===== src/rtl/nbit_count_up_down_mod.sv =====
// Parametrised up/down counter with a programmable modulus (limit+1), variable step,
// wrap or saturate at the bounds, synchronous clear/load, and one-cycle registered
// overflow/underflow pulses. The at_max and at_zero compare flags are combinational.
module nbit_count_up_down_mod #(
   parameter int unsigned CNT_WIDTH  = 8,
   parameter int unsigned STEP_WIDTH = 4,
   parameter int unsigned RESET_VAL  = 0
) (
   input  logic                  clk,
   input  logic                  reset,
   input  logic                  clear,
   input  logic                  load,
   input  logic [CNT_WIDTH-1:0]  load_val,
   input  logic                  enable,
   input  logic                  count_up_down,
   input  logic [STEP_WIDTH-1:0] step,
   input  logic [CNT_WIDTH-1:0]  limit,
   input  logic                  sat_mode,
   output logic [CNT_WIDTH-1:0]  counter,
   output logic                  ovf,
   output logic                  unf,
   output logic                  at_max,
   output logic                  at_zero
);

   localparam int unsigned XW = CNT_WIDTH + 1;

   logic [CNT_WIDTH-1:0] counter_q, counter_d;
   logic                 ovf_q, ovf_d;
   logic                 unf_q, unf_d;

   logic [CNT_WIDTH-1:0] step_ext;
   logic [CNT_WIDTH-1:0] eff_step;
   logic [CNT_WIDTH-1:0] load_clamped;
   logic [CNT_WIDTH-1:0] up_wrap;
   logic [CNT_WIDTH-1:0] dn_wrap;
   logic [XW-1:0]        cnt_x;
   logic [XW-1:0]        lim_x;
   logic [XW-1:0]        step_x;
   logic [XW-1:0]        up_sum_x;
   logic                 up_over;
   logic                 dn_under;
   logic                 out_of_range;

   // Datapath: effective step, widened sum and the wrap candidates for both directions.
   always_comb begin
      step_ext     = CNT_WIDTH'(step);
      eff_step     = (step_ext > limit) ? limit : step_ext;
      load_clamped = (load_val > limit) ? limit : load_val;
      out_of_range = (counter_q > limit);

      // One extra bit so counter+step never truncates, even with limit = all ones.
      cnt_x    = {1'b0, counter_q};
      lim_x    = {1'b0, limit};
      step_x   = {1'b0, eff_step};
      up_sum_x = cnt_x + step_x;
      up_over  = (up_sum_x > lim_x);
      dn_under = (counter_q < eff_step);

      // The true wrapped results are always <= limit, so they fit CNT_WIDTH bits and the
      // modular CNT_WIDTH-bit arithmetic yields exactly the wide-computed value.
      up_wrap = counter_q + eff_step - limit - CNT_WIDTH'(1);
      dn_wrap = counter_q - eff_step + limit + CNT_WIDTH'(1);
   end

   // Next-state: clear > load > enable > hold; pulses default low so they last one cycle.
   always_comb begin
      counter_d = counter_q;
      ovf_d     = 1'b0;
      unf_d     = 1'b0;
      if (clear) begin
         counter_d = '0;
      end else if (load) begin
         counter_d = load_clamped;
      end else if (enable) begin
         if (out_of_range) begin
            // limit was lowered under the current count: pull back into range silently
            counter_d = sat_mode ? limit : '0;
         end else if (eff_step == '0) begin
            counter_d = counter_q;
         end else if (count_up_down) begin
            if (!up_over) begin
               counter_d = up_sum_x[CNT_WIDTH-1:0];
            end else begin
               ovf_d     = 1'b1;
               counter_d = sat_mode ? limit : up_wrap;
            end
         end else begin
            if (!dn_under) begin
               counter_d = counter_q - eff_step;
            end else begin
               unf_d     = 1'b1;
               counter_d = sat_mode ? '0 : dn_wrap;
            end
         end
      end
   end

   // State register with asynchronous active-high reset.
   always_ff @(posedge clk or posedge reset) begin
      if (reset) begin
         counter_q <= CNT_WIDTH'(RESET_VAL);
         ovf_q     <= 1'b0;
         unf_q     <= 1'b0;
      end else begin
         counter_q <= counter_d;
         ovf_q     <= ovf_d;
         unf_q     <= unf_d;
      end
   end

   assign counter = counter_q;
   assign ovf     = ovf_q;
   assign unf     = unf_q;
   assign at_max  = (counter_q == limit);
   assign at_zero = (counter_q == '0);

endmodule


===== config.mk =====
export PLATFORM = asap7
export DESIGN_NAME = nbit_count_up_down_mod
export DESIGN_NICKNAME = d
export VERILOG_FILES = /design/src/rtl/nbit_count_up_down_mod.sv
export SDC_FILE = /design/constraint.sdc
export NUM_CORES = 1
export LEC_CHECK = 0
export BUFFER_PORTS_ARGS = -buffer_cell BUFx2_ASAP7_75t_R
export CAP_MARGIN = 15
export CELL_PAD_IN_SITES_DETAIL_PLACEMENT = 1
export CELL_PAD_IN_SITES_GLOBAL_PLACEMENT = 1
export CORE_MARGIN = 1.5
export CORE_UTILIZATION = 45
export CORNER = TC
export DETAILED_ROUTE_END_ITERATION = 8
export PLACE_DENSITY_LB_ADDON = 0.1
export REMOVE_ABC_BUFFERS = 1
export SLEW_MARGIN = 25
export SYNTH_ARGS = -nofsm -noshare
export SYNTH_HDL_FRONTEND = slang
export SYNTH_SLANG_ARGS = --single-unit

===== constraint.sdc =====
# times in ps, capacitances in fF
create_clock -name clk -period 1020 [get_ports clk]
set_input_delay 51 -clock clk [delete_from_list [all_inputs] [get_ports clk]]
set_output_delay 51 -clock clk [all_outputs]
set_load 0.5 [all_outputs]

===== asap7_excerpts/config.mk =====
# Some lines of asap7/config.mk
# A value set with ?= is a default, which the design's own settings replace.
export DONT_USE_CELLS          = *x1p*_ASAP7* *xp*_ASAP7*
export DONT_USE_CELLS          += SDF* ICG*
export IO_PLACER_H             ?= M4
export IO_PLACER_V             ?= M5
export MIN_ROUTING_LAYER       ?= M2
export MIN_CLK_ROUTING_LAYER   ?= M4
export MAX_ROUTING_LAYER       ?= M7

===== asap7_excerpts/tech.lef =====
# Some lines of asap7/lef/asap7_tech_1x_201209.lef
LAYER M2
  TYPE ROUTING ;
  DIRECTION HORIZONTAL ;
  WIDTH 0.018 ;
  PITCH 0.045 0.036 ;
END M2
LAYER M3
  TYPE ROUTING ;
  DIRECTION VERTICAL ;
  PITCH 0.036 ;
  WIDTH 0.018 ;
END M3
LAYER M4
  TYPE ROUTING ;
  DIRECTION HORIZONTAL ;
  PITCH 0.048 ;
  WIDTH 0.024 ;
END M4
LAYER M5
  TYPE ROUTING ;
  DIRECTION VERTICAL ;
  PITCH 0.048 ;
  WIDTH 0.024 ;
END M5
LAYER M6
  TYPE ROUTING ;
  DIRECTION HORIZONTAL ;
  PITCH 0.064 ;
  WIDTH 0.032 ;
END M6
LAYER M7
  TYPE ROUTING ;
  DIRECTION VERTICAL ;
  PITCH 0.064 ;
  WIDTH 0.032 ;
  TYPE ROUTING ;
  DIRECTION VERTICAL ;
END M7
# Some lines of asap7/lef/asap7sc7p5t_28_R_1x_220121a.lef
SITE asap7sc7p5t
  CLASS CORE ;
  SIZE 0.054 BY 0.270 ;
END asap7sc7p5t

===== asap7_excerpts/setRC.tcl =====
# Some lines of asap7/setRC.tcl
# kohm/um and fF/um, for estimates until the routed wires are extracted.
set_layer_rc -layer M2 -resistance 4.62311E-02 -capacitance 1.84542E-01
set_layer_rc -layer M3 -resistance 3.63251E-02 -capacitance 1.53955E-01
set_layer_rc -layer M4 -resistance 2.03083E-02 -capacitance 1.89434E-01
set_layer_rc -layer M5 -resistance 1.93005E-02 -capacitance 1.71593E-01
set_layer_rc -layer M6 -resistance 1.18619E-02 -capacitance 1.76146E-01
set_layer_rc -layer M7 -resistance 1.25311E-02 -capacitance 1.47030E-01
set_wire_rc -signal -resistance 3.23151E-02 -capacitance 1.73323E-01
set_wire_rc -clock -resistance 5.13971E-02 -capacitance 1.44549E-01

===== asap7_excerpts/cells.lib =====
/* An excerpt, not the whole library; the values are those that the flow read. Cells: for some kinds
   of gate, the type with the most total area after synthesis of the first run. It also covers part
   of the worst setup path after synthesis of the first run. Delay tables are given for some arcs of
   that path. Of an arc's conditions, only those that set its delay on the path are kept. Units and
   nominal conditions, the same in each file, are given once. Everything else is left out. */
/* asap7/lib/NLDM/asap7sc7p5t_AO_RVT_TT_nldm_211120.lib.gz */
library (asap7sc7p5t_AO_RVT_TT_nldm_211120) {
  delay_model : table_lookup;
  capacitive_load_unit (1,ff);
  leakage_power_unit : "1pW";
  time_unit : "1ps";
  voltage_unit : "1V";
  input_threshold_pct_fall : 50;
  input_threshold_pct_rise : 50;
  nom_temperature : 25;
  nom_voltage : 0.7;
  output_threshold_pct_fall : 50;
  output_threshold_pct_rise : 50;
  slew_lower_threshold_pct_fall : 10;
  slew_lower_threshold_pct_rise : 10;
  slew_upper_threshold_pct_fall : 90;
  slew_upper_threshold_pct_rise : 90;
  operating_conditions (PVT_0P7V_25C) {
    process : 1;
    temperature : 25;
    voltage : 0.7;
  }
  lu_table_template (delay_template_7x7_x1) {
    variable_1 : input_net_transition;
    variable_2 : total_output_net_capacitance;
  }
  cell (AO21x1_ASAP7_75t_R) {
    area : 0.08748;
    leakage_power () {
      value : 121.333;
    }
    pin (Y) {
      direction : output;
      function : "(A1 * A2) + (B)";
      max_capacitance : 46.08;
    }
    pin (A1) {
      direction : input;
      capacitance : 0.556025;
    }
    pin (A2) {
      direction : input;
      capacitance : 0.57002;
    }
    pin (B) {
      direction : input;
      capacitance : 0.570737;
    }
  }
  cell (AO32x2_ASAP7_75t_R) {
    area : 0.13122;
    pin (Y) {
      direction : output;
      function : "(A1 * A2 * A3) + (B1 * B2)";
      max_capacitance : 92.16;
      timing () {
        related_pin : "A2";
        timing_sense : positive_unate;
        timing_type : combinational;
        when : "(A1 * A3 * !B1 * !B2)";
        cell_rise (delay_template_7x7_x1) {
          index_1 ("5, 10, 20, 40, 80, 160, 320");
          index_2 ("1.44, 2.88, 5.76, 11.52, 23.04, 46.08, 92.16");
          values ( \
            "27.723, 31.8641, 38.7957, 51.0473, 74.2411, 119.972, 211.113", \
            "28.9685, 33.1254, 40.0597, 52.3068, 75.5107, 121.235, 212.376", \
            "31.36, 35.5174, 42.439, 54.6874, 77.8922, 123.62, 214.767", \
            "35.9253, 40.089, 47.0285, 59.3053, 82.4935, 128.225, 219.38", \
            "43.1349, 47.4361, 54.4768, 66.9441, 90.1474, 135.879, 227.038", \
            "53.1523, 57.5795, 64.8212, 77.2688, 100.549, 146.511, 237.642", \
            "65.908, 70.797, 78.2799, 91.0959, 114.389, 160.111, 251.401" \
          );
        }
      }
    }
    pin (A1) {
      direction : input;
      capacitance : 0.508399;
    }
    pin (A2) {
      direction : input;
      capacitance : 0.416656;
    }
    pin (A3) {
      direction : input;
      capacitance : 0.463995;
    }
    pin (B1) {
      direction : input;
      capacitance : 0.444464;
    }
    pin (B2) {
      direction : input;
      capacitance : 0.401344;
    }
  }
}
/* asap7/lib/NLDM/asap7sc7p5t_OA_RVT_TT_nldm_211120.lib.gz */
library (asap7sc7p5t_OA_RVT_TT_nldm_211120) {
  cell (OA211x2_ASAP7_75t_R) {
    area : 0.11664;
    leakage_power () {
      value : 158.446;
    }
    pin (Y) {
      direction : output;
      function : "(A1 * B * C) + (A2 * B * C)";
      max_capacitance : 92.16;
    }
    pin (A1) {
      direction : input;
      capacitance : 0.488092;
    }
    pin (A2) {
      direction : input;
      capacitance : 0.516908;
    }
    pin (B) {
      direction : input;
      capacitance : 0.393812;
    }
    pin (C) {
      direction : input;
      capacitance : 0.404454;
    }
  }
}
/* asap7/lib/NLDM/asap7sc7p5t_SEQ_RVT_TT_nldm_220123.lib */
library (asap7sc7p5t_SEQ_RVT_TT_nldm_220123) {
  cell (DFFASRHQNx1_ASAP7_75t_R) {
    area : 0.37908;
    leakage_power () {
      value : 288.555;
    }
    pin (QN) {
      direction : output;
      function : "IQN";
      max_capacitance : 46.08;
    }
    pin (CLK) {
      direction : input;
      capacitance : 0.462899;
    }
    pin (D) {
      direction : input;
      capacitance : 0.561679;
    }
    pin (RESETN) {
      direction : input;
      capacitance : 0.73979;
    }
    pin (SETN) {
      direction : input;
      capacitance : 1.07945;
    }
    ff (IQN,IQNN) {
      clear : "!SETN";
      clocked_on : "CLK";
      next_state : "!D";
      preset : "!RESETN";
    }
  }
}
/* asap7/lib/NLDM/asap7sc7p5t_SIMPLE_RVT_TT_nldm_211120.lib.gz */
library (asap7sc7p5t_SIMPLE_RVT_TT_nldm_211120) {
  lu_table_template (delay_template_7x7_x1) {
    variable_1 : input_net_transition;
    variable_2 : total_output_net_capacitance;
  }
  cell (AND3x1_ASAP7_75t_R) {
    area : 0.08748;
    pin (Y) {
      direction : output;
      function : "(A * B * C)";
      max_capacitance : 46.08;
      timing () {
        related_pin : "C";
        timing_sense : positive_unate;
        timing_type : combinational;
        cell_rise (delay_template_7x7_x1) {
          index_1 ("5, 10, 20, 40, 80, 160, 320");
          index_2 ("0.72, 1.44, 2.88, 5.76, 11.52, 23.04, 46.08");
          values ( \
            "23.3016, 27.0503, 33.5195, 45.324, 68.1895, 113.614, 204.341", \
            "24.2844, 28.0267, 34.4878, 46.3021, 69.1707, 114.61, 205.326", \
            "26.0358, 29.7683, 36.2138, 48.0218, 70.8849, 116.319, 207.043", \
            "28.9377, 32.7618, 39.3041, 51.1692, 74.0579, 119.489, 210.214", \
            "33.3822, 37.2865, 43.9505, 56.0574, 79.0223, 124.483, 215.224", \
            "39.6781, 43.7865, 50.6245, 62.7533, 85.8418, 131.498, 222.377", \
            "48.1156, 52.6303, 59.9047, 72.4038, 95.6326, 141.312, 232.267" \
          );
        }
      }
    }
    pin (A) {
      direction : input;
      capacitance : 0.589755;
    }
    pin (B) {
      direction : input;
      capacitance : 0.553015;
    }
    pin (C) {
      direction : input;
      capacitance : 0.55229;
    }
  }
  cell (FAx1_ASAP7_75t_R) {
    area : 0.20412;
    leakage_power () {
      value : 212.189;
    }
    pin (CON) {
      direction : output;
      function : "(!A * !B) + (!A * !CI) + (!B * !CI)";
      max_capacitance : 46.08;
    }
    pin (SN) {
      direction : output;
      function : "(A * B * !CI) + (A * !B * CI) + (!A * B * CI) + (!A * !B * !CI)";
      max_capacitance : 46.08;
    }
    pin (A) {
      direction : input;
      capacitance : 1.82696;
    }
    pin (B) {
      direction : input;
      capacitance : 1.99671;
    }
    pin (CI) {
      direction : input;
      capacitance : 1.49446;
    }
  }
  cell (OR4x1_ASAP7_75t_R) {
    area : 0.10206;
    pin (Y) {
      direction : output;
      function : "(A) + (B) + (C) + (D)";
      max_capacitance : 46.08;
      timing () {
        related_pin : "A";
        timing_sense : positive_unate;
        timing_type : combinational;
        cell_fall (delay_template_7x7_x1) {
          index_1 ("5, 10, 20, 40, 80, 160, 320");
          index_2 ("0.72, 1.44, 2.88, 5.76, 11.52, 23.04, 46.08");
          values ( \
            "31.7586, 35.8419, 42.4204, 53.4668, 73.1916, 110.874, 185.607", \
            "32.5444, 36.6141, 43.2247, 54.2586, 73.9771, 111.687, 186.401", \
            "34.8746, 38.9533, 45.5377, 56.5837, 76.3293, 114.017, 188.751", \
            "40.6072, 44.657, 51.1899, 62.2446, 81.9758, 119.677, 194.4", \
            "49.3428, 53.5045, 60.4767, 71.8602, 91.7959, 129.553, 204.302", \
            "62.3564, 66.7744, 73.6248, 84.9738, 105.066, 143.264, 217.928", \
            "81.5583, 86.2878, 93.4991, 105.023, 125.225, 163.369, 238.772" \
          );
        }
      }
    }
    pin (A) {
      direction : input;
      capacitance : 0.596175;
    }
    pin (B) {
      direction : input;
      capacitance : 0.551855;
    }
    pin (C) {
      direction : input;
      capacitance : 0.547777;
    }
    pin (D) {
      direction : input;
      capacitance : 0.567232;
    }
  }
  cell (XNOR2x2_ASAP7_75t_R) {
    area : 0.16038;
    leakage_power () {
      value : 236.537;
    }
    pin (Y) {
      direction : output;
      function : "(A * B) + (!A * !B)";
      max_capacitance : 92.16;
    }
    pin (A) {
      direction : input;
      capacitance : 0.972655;
    }
    pin (B) {
      direction : input;
      capacitance : 0.940348;
    }
  }
}

---- The excerpt's cells in the synthesized netlist of the first run ----
cells by type
  cell                           number  total area (µm²)
  DFFASRHQNx1                    10      3.791
  FAx1                           18      3.674
  XNOR2x2                        19      3.047
  AO21x1                         28      2.449
  OA211x2                        21      2.449
  OR4x1                          17      1.735
  AND3x1                         19      1.662
  AO32x2                         1       0.131
  types not in the excerpt (34)  271     26.725
  total                          404     45.665

---- Worst setup path after synthesis of the first run, arc by arc ----
No wires, ideal clock.
start of the path
  path kind ............................... input port to flip-flop
  arrival at the input port ............... 51.0 ps
arcs
  cell      arc        transitions   slew at the input (ps)  fanout  output load (fF)  cell delay (ps)  output arrival (ps)
  BUFx3     A to Y     fall to fall  0.0                     8       5.80              21.0             72.0
  OR4x1     A to Y     fall to fall  17.6                    4       2.71              44.2             116.2
  INVx1     A to Y     fall to rise  27.6                    2       1.59              18.0             134.2
  OA21x2    B to Y     rise to rise  21.1                    8       4.94              33.7             167.9
  AND3x1    C to Y     rise to rise  27.2                    1       0.56              26.3             194.2
  AO21x1    B to Y     rise to rise  12.0                    3       3.07              25.8             220.0
  INVx1     A to Y     rise to fall  31.0                    2       3.49              23.9             243.9
  FAx1      B to CON   fall to rise  29.3                    3       2.26              40.5             284.4
  INVx1     A to Y     rise to fall  66.9                    3       3.64              33.7             318.2
  FAx1      B to CON   fall to rise  38.8                    7       4.34              59.9             378.1
  FAx1      CON to SN  rise to fall  95.5                    3       2.92              43.9             422.0
  XNOR2x2   B to Y     fall to fall  67.3                    3       2.07              41.0             463.0
  AND3x1    C to Y     fall to fall  15.2                    1       0.39              17.6             480.6
  OA211x2   B to Y     fall to fall  6.6                     1       0.82              33.9             514.5
  AO211x2   B to Y     fall to fall  13.5                    2       1.14              25.1             539.6
  AO21x1    A2 to Y    fall to fall  9.7                     1       0.46              19.1             558.7
  AO32x1    A3 to Y    fall to fall  8.2                     1       0.40              29.2             587.9
  OA211x2   C to Y     fall to fall  10.0                    2       1.46              38.7             626.6
  AOI211x1  A2 to Y    fall to rise  15.7                    10      6.18              47.6             674.2
  OR2x2     A to Y     rise to rise  86.8                    1       0.56              36.8             711.0
  AO21x1    A1 to Y    rise to rise  10.1                    1       0.52              17.0             728.0
  AO221x1   B1 to Y    rise to rise  9.8                     1       0.42              22.8             750.9
  AO32x2    A2 to Y    rise to rise  11.4                    1       0.56              26.8             777.7
at the end point
  arrival ................................. 777.7 ps
  data required time ...................... 997.2 ps
  path slack .............................. 219.6 ps

==> results of run 1 <==
cell families (layout without fill, tap and decap cells):
logic type / after synthesis / count (layout) / synth area share (%)
AOI/OAI and AO/OA: 112 / 112 / 29.7
xor gates and xnor gates: 27 / 27 / 9.48
DFF: 10 / 10 / 8.30
and+or+nand+nor: 146 / 146 / 30.0
other: 1 / 10 / 0.0958
buffers and inverters: 72 / 89 / 9.23
adders and majority gates: 36 / 36 / 13.2
worst reg2reg max path, delay by kind of cell (launching register included):
kind	cells	stage delay (ps)
and+or+nand+nor	3	81
xor gates and xnor gates	1	48
buffers and inverters	2	90
DFF	1	99
adders and majority gates	2	157
AOI/OAI and AO/OA	9	278
worst max path at each step:
stage,cells after the start,start,endpoint,slack (ps)
3_3_place_gp,22,limit[3],counter[3]$_DFFE_PP0P_,147
3_5_place_dp,22,limit[3],counter[3]$_DFFE_PP0P_,132
2_1_floorplan,21,limit[4],counter[3]$_DFFE_PP0P_,237
5_1_grt,22,limit[3],counter[3]$_DFFE_PP0P_,146
6_report,22,limit[3],counter[3]$_DFFE_PP0P_,167
4_1_cts,22,limit[3],counter[3]$_DFFE_PP0P_,176
cells in the final DEF, fill, tap and decap left out, types with 2 or more instances in the layout:
master and count:
INVx1 43, BUFx2 41, AO21x1 28, AND2x2 26
NAND2x1 22, OA211x2 21, XNOR2x2 19, AND3x1 19
MAJx2 18, FAx1 18, OA21x2 17, OR4x1 17
AND4x1 16, OR3x1 16, NOR2x1 11, OR2x2 10
OAI21x1 10, DFFASRHQNx1 10, TIEHIx1 10, XOR2x2 8
AO32x1 6, AOI211x1 5, NAND3x1 4, AO22x1 4
AO31x2 4, AO221x1 3, INVx3 3, AO211x2 3
OR5x1 3, OA22x2 2, AOI22x1 2, AND5x1 2
AOI21x1 2
cell type report:
type	count	area [µm²]	area share (%)
clock buffer	4	0.394	0.799
inverter	47	2.16	4.38
multi-input combinational	321	37.6	76.4
sequential	10	3.79	7.69
tap	72	2.10	4.26
tie	10	0.437	0.888
timing repair buffer	38	2.77	5.62
routing by layer:
metal	vias up	share of wire (%)	global-route usage, %
M1	1459	-	-
M2	2316	38	20.8
M3	246	52	20.9
M4	25	7.9	1.11
M5	0	2.3	1.68
M6	0	0	0
M7	-	0	0
sequential cells by signal, summed over array words and instances, names as in the netlist:
signal and flops:
unf 1, counter 8, ovf 1
through the flow:
stage	hold slack (ps)	worst slack (ps)	total power, mW	instances
detailed placement	74.3	132	0.153	498
global placement	74.7	147	0.152	498
finish	26.6	167	0.164	502
CTS	26.9	176	0.164	502
floorplan	50.6	237	0.132	388
global route	28.3	146	0.170	502
power groups by stage:
stage / Combinational [mW] / Sequential [mW] / Clock, mW
global placement: 0.134 / 0.0186 / 0
finish: 0.135 / 0.0185 / 0.0107
detailed placement: 0.135 / 0.0188 / 0
floorplan: 0.115 / 0.0170 / 0
CTS: 0.135 / 0.0185 / 0.0106
global route: 0.141 / 0.0189 / 0.0110
==> flow_metrics.tcl, run 1 <==
set metrics [dict create \
    outcome "completed" \
    die_h_um 13.1 \
    critPathArrivalTime_ps 876 \
    synthCells 404 \
    detail_route.iter0.violations 91 \
    syn_area_um2 45.7 \
    start_kind "input pin" \
    drv_slew 0 \
    fp-row-count 36 \
    first_pass_iters 4 \
    finClkSkew_ps 2.54 \
    port_buffers 38 \
    synth_most_common_cell "INVx1" \
    crit_family "compound AO/OA/AOI/OAI gates" \
    syn_avg_cell_area_um2 0.113 \
    placed_cell_area_um2 48.9 \
    place_congestion 0.578 \
    cp_slowest_stage_delay_ps 119 \
    synth_top_area_cell "DFFASRHQNx1" \
    crit_path_top_delay_cell "FAx1" \
    insertion_delay_ps 41 \
    period_needed_ps 853 \
    grt_max_degree 20 \
    regToRegSetupSlack_ps 251 \
    area.growth.synth_to_final_pct 7.89 \
    crit_chain "BUFx2 > INVx3 > AO22x1 > AO211x2 > NAND2x1 > AO21x1 > INVx1 > FAx1 > INVx1 > FAx1 > XNOR2x2 > AND3x1 > OA211x2 > AO211x2 > AO21x1 > AO32x1 > OA211x2 > AOI211x1 > OR2x2 > AO21x1 > AO221x1 > AO32x2" \
    worstHoldPathType "input pin to async pin" \
    boundaryPins 39 \
    clockBufferDepth 2 \
    synth_top_cell_area_share_pct 8.30 \
    vias 4046 \
    cts-htree-levels 1 \
    final_util_pct 50.5 \
    swShare_pct 47.4 \
    grt_pass1_vias 3701 \
    core-area_um2 97.6 \
    crit_type "input pin to flip-flop" \
    nNetsFinal 476 \
    cts_made_buffers 3 \
    synth_seq_area_share_pct 8.30 \
    slew_headroom_pct 50.4 \
    drive_above_1_share_pct 41.4 \
    wl_per_cell_um 2.64 \
    pwr-share-clk_pct 6.5 \
    diodes 0 \
    nFillCells 735 \
    p_comb_share_pct 82.2 \
    path_clk_slew_ps 22 \
    fmax_mhz 1170 \
    hpwlAfterDp_um 1060 \
    drcViolationCount 0 \
    cts_resized 0 \
    yosysWarnings 1 \
    postCtsSetupRepairBufs 0 \
    m3_length_um 690 \
    p_per_area_mw_per_mm2 3340 \
    antenna_left 0 \
    postSynth.asyncResetShare_pct 100 \
    period_share_pct 83.6 \
    cts.sinks 10 \
    worstReg2RegEnd "counter[3]$_DFFE_PP0P_" \
    clockRootBuffer "BUFx2" \
    worstRegToRegCells 17 \
    finalSetupTns_ps 0 \
    m4_wirelength_um 104 \
    critPathMaxFanout 19 \
    postLayoutCellArea_um2 49.3 \
    crit_required_ps 1043 \
    ys.flop_type "DFFASRHQNx1" \
    wirelength_um 1320 \
    track_usage_pct 9.32 \
    end_kind "flip-flop" \
    synth-seq-cells 10 \
    synthTopCellsByArea "DFFASRHQNx1, FAx1, XNOR2x2, AO21x1, OA211x2" \
    initial_core_util_pct 46.8 \
    crit_path_frequent_cell "AO21x1" \
    grt_overflow 0 \
    rsz0062_at_grt "no" \
    maxCapViolations 0 \
    switching_power_mw 0.0780 \
    detail_route.vias_per_cell 8.06 \
    cts_tree "built" \
    timing.rr.start "counter[0]$_DFFE_PP0P_" \
    ys_types 42 \
    die_w_um 13.1 \
    postCtsHoldBufs 0 \
    critPathBufInv 4 \
    die_area_um2 171 \
    grt_first_pass_wirelength_um 2010 \
    worst_pin_slew_ps 159 \
    finalSetupViolations 0 \
    wl_m2_um 497 \
    internal_power_mw 0.0864 \
    hold_viol 0 \
    leakage_nw 35.0 \
    synth_common_cells "INVx1, AO21x1, AND2x2" \
    ir_drop_mv 1.13 \
    power_frac_seq_pct 11.3 \
]
(Power assumes the default switching activity.)
==> run 2: changes to the inputs <==
Clock period 1020 ps to 850 ps, I/O delays scaled along.
==> flow_metrics.tcl, run 2 (synthesis results as in run 1) <==
set metrics [dict create \
    rsz0062_at_grt "no" \
    pwr-share-clk_pct 6.3 \
    die_w_um 13.1 \
    leakage_nw 35.7 \
    drive_above_1_share_pct 42.2 \
    finalSetupTns_ps 0 \
    fin_hold_ws_ps 16.6 \
    crit_family "compound AO/OA/AOI/OAI gates" \
    internal_power_mw 0.106 \
    critPathBufInv 4 \
    fp-row-count 36 \
    grt_max_degree 19 \
    cp_slowest_stage_delay_ps 67 \
    finalNonFillerCells 508 \
    critPathMaxFanout 10 \
    boundaryPins 39 \
    switching_power_mw 0.0944 \
    cts.sinks 10 \
    detail_route.iter0.violations 142 \
    dp_cells 504 \
    drcViolationCount 0 \
    swShare_pct 47.2 \
    diodes 0 \
    pre_cts_ws_ps 24.7 \
    start_kind "input pin" \
    clockBufferDepth 2 \
    worstRegToRegCells 17 \
    crit_type "input pin to flip-flop" \
    period_needed_ps 784 \
    cts_made_buffers 3 \
    die_area_um2 171 \
    clockRootBuffer "BUFx2" \
    grt_pass1_vias 3755 \
    power_frac_seq_pct 10.3 \
    postCtsSetupRepairBufs 0 \
    finalSetupViolations 0 \
    postLayoutCellArea_um2 49.8 \
    crit_required_ps 873 \
    fmax_mhz 1280 \
    first_pass_iters 6 \
    port_buffers 38 \
    final_util_pct 51.0 \
    place_congestion 0.559 \
    postCtsHoldBufs 0 \
    p_comb_share_pct 83.4 \
    worstHoldPathType "input pin to async pin" \
    wirelength_um 1350 \
    wl_per_cell_um 2.66 \
    slew_headroom_pct 52.7 \
    period_share_pct 92.3 \
    drv_slew 0 \
    cts_resized 0 \
    path_clk_slew_ps 22 \
    largest_reg_flops 8 \
    core-area_um2 97.6 \
    track_usage_pct 9.60 \
    ir_drop_mv 1.09 \
    regToRegSetupSlack_ps 138 \
    layout_commonest_cell "INVx1" \
    maxCapViolations 0 \
    p_per_area_mw_per_mm2 4020 \
    finClkSkew_ps 3.78 \
    timing.final.ws_setup_ps 65.8 \
    area.growth.synth_to_final_pct 9.03 \
    worstReg2RegEnd "counter[3]$_DFFE_PP0P_" \
    grt_first_pass_wirelength_um 2070 \
    initial_core_util_pct 46.8 \
    die_h_um 13.1 \
    timing.rr.start "counter[0]$_DFFE_PP0P_" \
    vias 4115 \
    crit_chain "BUFx2 > INVx1 > OA211x2 > AO211x2 > NAND2x1 > AO21x1 > INVx1 > FAx1 > INVx1 > FAx1 > XNOR2x2 > AND3x1 > OA211x2 > AO211x2 > AO21x1 > AO32x1 > OA211x2 > AOI211x1 > OR2x2 > AO21x1 > AO221x1 > AO32x2" \
    placed_cell_area_um2 49.4 \
    nFillCells 746 \
    totalPowerFinal_mw 0.200 \
    nNetsFinal 482 \
    hold_viol 0 \
    crit_path_top_delay_cell "FAx1" \
    end_kind "flip-flop" \
    detail_route.vias_per_cell 8.10 \
    cts_tree "built" \
    outcome "completed" \
    antenna_left 0 \
    insertion_delay_ps 41 \
    hpwlAfterDp_um 1100 \
    worst_pin_slew_ps 151 \
    cts-htree-levels 1 \
    critPathArrivalTime_ps 808 \
    grt_overflow 0 \
    mostFrequentLayoutCells "INVx1, BUFx2, AO21x1" \
]
[run 2: cell types whose count changed in the layout (fill, tap and decap cells not counted), sizes merged]
cell	before	now
BUF	42	48
[run 2: cell type report]
type	count	area, µm²	share of cell area [%]
multi-input cells	321	37.6	75.5
flip-flops and latches	10	3.79	7.61
clock buffers	4	0.394	0.791
well taps	72	2.10	4.22
tie cells	10	0.437	0.878
inverters	47	2.16	4.33
repair buffers	44	3.30	6.62
[run 2: power by group through the flow]
stage	combinational, mW	sequential [mW]	clock, mW
after floorplan	0.137	0.0204	0
after global placement	0.164	0.0208	0
after detailed placement	0.166	0.0208	0
after CTS	0.166	0.0206	0.0124
after global routing	0.173	0.0210	0.0132
final	0.167	0.0207	0.0125
[run 2: worst max-delay path by stage]
stage,slack (ps),cells after the start,endpoint,start
after CTS,70,22,counter[3]$_DFFE_PP0P_,limit[0]
after global routing,37,22,counter[3]$_DFFE_PP0P_,limit[0]
after global placement,45,22,counter[3]$_DFFE_PP0P_,limit[0]
after detailed placement,25,22,counter[3]$_DFFE_PP0P_,limit[0]
after floorplan,75,21,counter[3]$_DFFE_PP0P_,limit[4]
final,66,22,counter[3]$_DFFE_PP0P_,limit[0]
[run 2: layer usage]
| metal | wire [µm] | part of all wire [%] | track usage, % | vias to the layer above |
|---|---|---|---|---|
| M7 | 0 | 0 | 0 | - |
| M6 | 0 | 0 | 0 | 0 |
| M5 | 31 | 2.3 | 1.49 | 2 |
| M4 | 107 | 7.9 | 1.26 | 25 |
| M3 | 704 | 52 | 21.2 | 277 |
| M2 | 510 | 38 | 22.0 | 2340 |
| M1 | - | - | - | 1471 |
==> run 3: changes to the inputs <==
Settings changed: REMOVE_ABC_BUFFERS 1 to unset.
==> flow_metrics.tcl, run 3 (synthesis results as in run 1) <==
set metrics [dict create \
    outcome "completed" \
    path_clk_slew_ps 21 \
    period_needed_ps 770 \
    hpwlAfterDp_um 1070 \
    p_per_area_mw_per_mm2 3980 \
    worstHoldPathType "input pin to async pin" \
    largest_reg_flops 8 \
    postCtsSetupRepairBufs 0 \
    grt_first_pass_wirelength_um 2000 \
    initial_core_util_pct 46.8 \
    rsz0062_at_grt "no" \
    place_congestion 0.587 \
    worst_pin_slew_ps 136 \
    crit_type "input pin to flip-flop" \
    vias 4037 \
    critPathArrivalTime_ps 804 \
    postCtsHoldBufs 0 \
    antenna_left 0 \
    cts_tree "built" \
    nNetsFinal 484 \
    wl_per_cell_um 2.50 \
    cts-htree-levels 1 \
    hold_viol 0 \
    end_kind "flip-flop" \
    mostFrequentLayoutCells "INVx1, BUFx2, AO21x1" \
    finalNonFillerCells 510 \
    cts.sinks 10 \
    leakage_nw 35.9 \
    crit_required_ps 884 \
    boundaryPins 39 \
    wirelength_um 1280 \
    period_share_pct 90.6 \
    diodes 0 \
    grt_overflow 0 \
    area.growth.synth_to_final_pct 9.42 \
    die_area_um2 171 \
    fmax_mhz 1300 \
    finalSetupTns_ps 0 \
    port_buffers 38 \
    slew_headroom_pct 57.6 \
    placed_cell_area_um2 49.6 \
    clockRootBuffer "BUFx2" \
    insertion_delay_ps 40 \
    ir_drop_mv 1.36 \
    cts_resized 0 \
    maxCapViolations 0 \
    grt_max_degree 19 \
    core-area_um2 97.6 \
    regToRegSetupSlack_ps 153 \
    drv_slew 0 \
    detail_route.vias_per_cell 7.92 \
    finClkSkew_ps 2.54 \
    first_pass_iters 4 \
    postLayoutCellArea_um2 50.0 \
    final_util_pct 51.2 \
    die_h_um 13.1 \
    drcViolationCount 0 \
    grt_pass1_vias 3724 \
    cts_made_buffers 3 \
    detail_route.iter0.violations 134 \
    start_kind "input pin" \
    track_usage_pct 9.18 \
    fp-row-count 36 \
    clockBufferDepth 2 \
    finalSetupViolations 0 \
    dp_cells 506 \
    drive_above_1_share_pct 42.5 \
    die_w_um 13.1 \
    critPathMaxFanout 10 \
    fin_hold_ws_ps 18.6 \
    layout_commonest_cell "INVx1" \
    worstRegToRegCells 17 \
]
run 3: changes by cell type in the layout (fill, tap and decap cells not counted):
cell / change
BUFx3: +2
run 3: metrics by stage:
step,total power [mW],setup WS (ps)
final,0.199,80.2
after detailed placement,0.185,41.1
after global placement,0.185,58.5
after global routing,0.207,55.8
after CTS,0.198,84.5
after floorplan,0.164,58.1
run 3: worst paths after layout:
check / start / endpoint
max in group asynchronous: reset / counter[3]$_DFFE_PP0P_
setup / recovery: limit[0] / counter[0]$_DFFE_PP0P_
min in group clk: clear / counter[4]$_DFFE_PP0P_
setup reg to reg: counter[0]$_DFFE_PP0P_ / counter[0]$_DFFE_PP0P_
hold reg to reg: counter[1]$_DFFE_PP0P_ / counter[1]$_DFFE_PP0P_
hold / removal: reset / counter[7]$_DFFE_PP0P_
run 3: final cells by class:
type	count	area, µm²
fill	744	47.7
tie	10	0.437
timing repair buffer	46	3.47
multi-input combinational	321	37.6
tap	72	2.10
inverter	47	2.16
sequential	10	3.79
clock buffer	4	0.394
run 3: report_power, final:
| part | switching [mW] | leakage, nW | internal, mW | total, mW |
|---|---|---|---|---|
| Combinational | 0.0805 | 33.9 | 0.0851 | 0.166 |
| Sequential | 0.00765 | 1.55 | 0.0130 | 0.0206 |
| Clock | 0.00503 | 0.443 | 0.00751 | 0.0125 |
run 3: layer usage:
| layer | vias up | track usage [%] | wire length (µm) |
|---|---|---|---|
| M1 | 1476 | - | - |
| M2 | 2296 | 21.3 | 482 |
| M3 | 241 | 20.0 | 658 |
| M4 | 24 | 1.49 | 109 |
| M5 | 0 | 1.07 | 26 |
| M6 | 0 | 0 | 0 |
| M7 | - | 0 | 0 |
run 3: worst max-delay path, stage by stage:
cell,delay (ps)
BUFx2,28
INVx1,27
OA211x2,49
AO211x2,38
NAND2x1,26
AO21x1,34
INVx1,25
FAx1,43
INVx1,36
FAx1,66
XNOR2x2,49
AND3x1,18
OA211x2,34
AO211x2,25
AO21x1,20
AO32x1,30
OA211x2,41
OA21x2,35
OR3x1,31
OA211x2,35
OR4x1,38
AO32x1,28
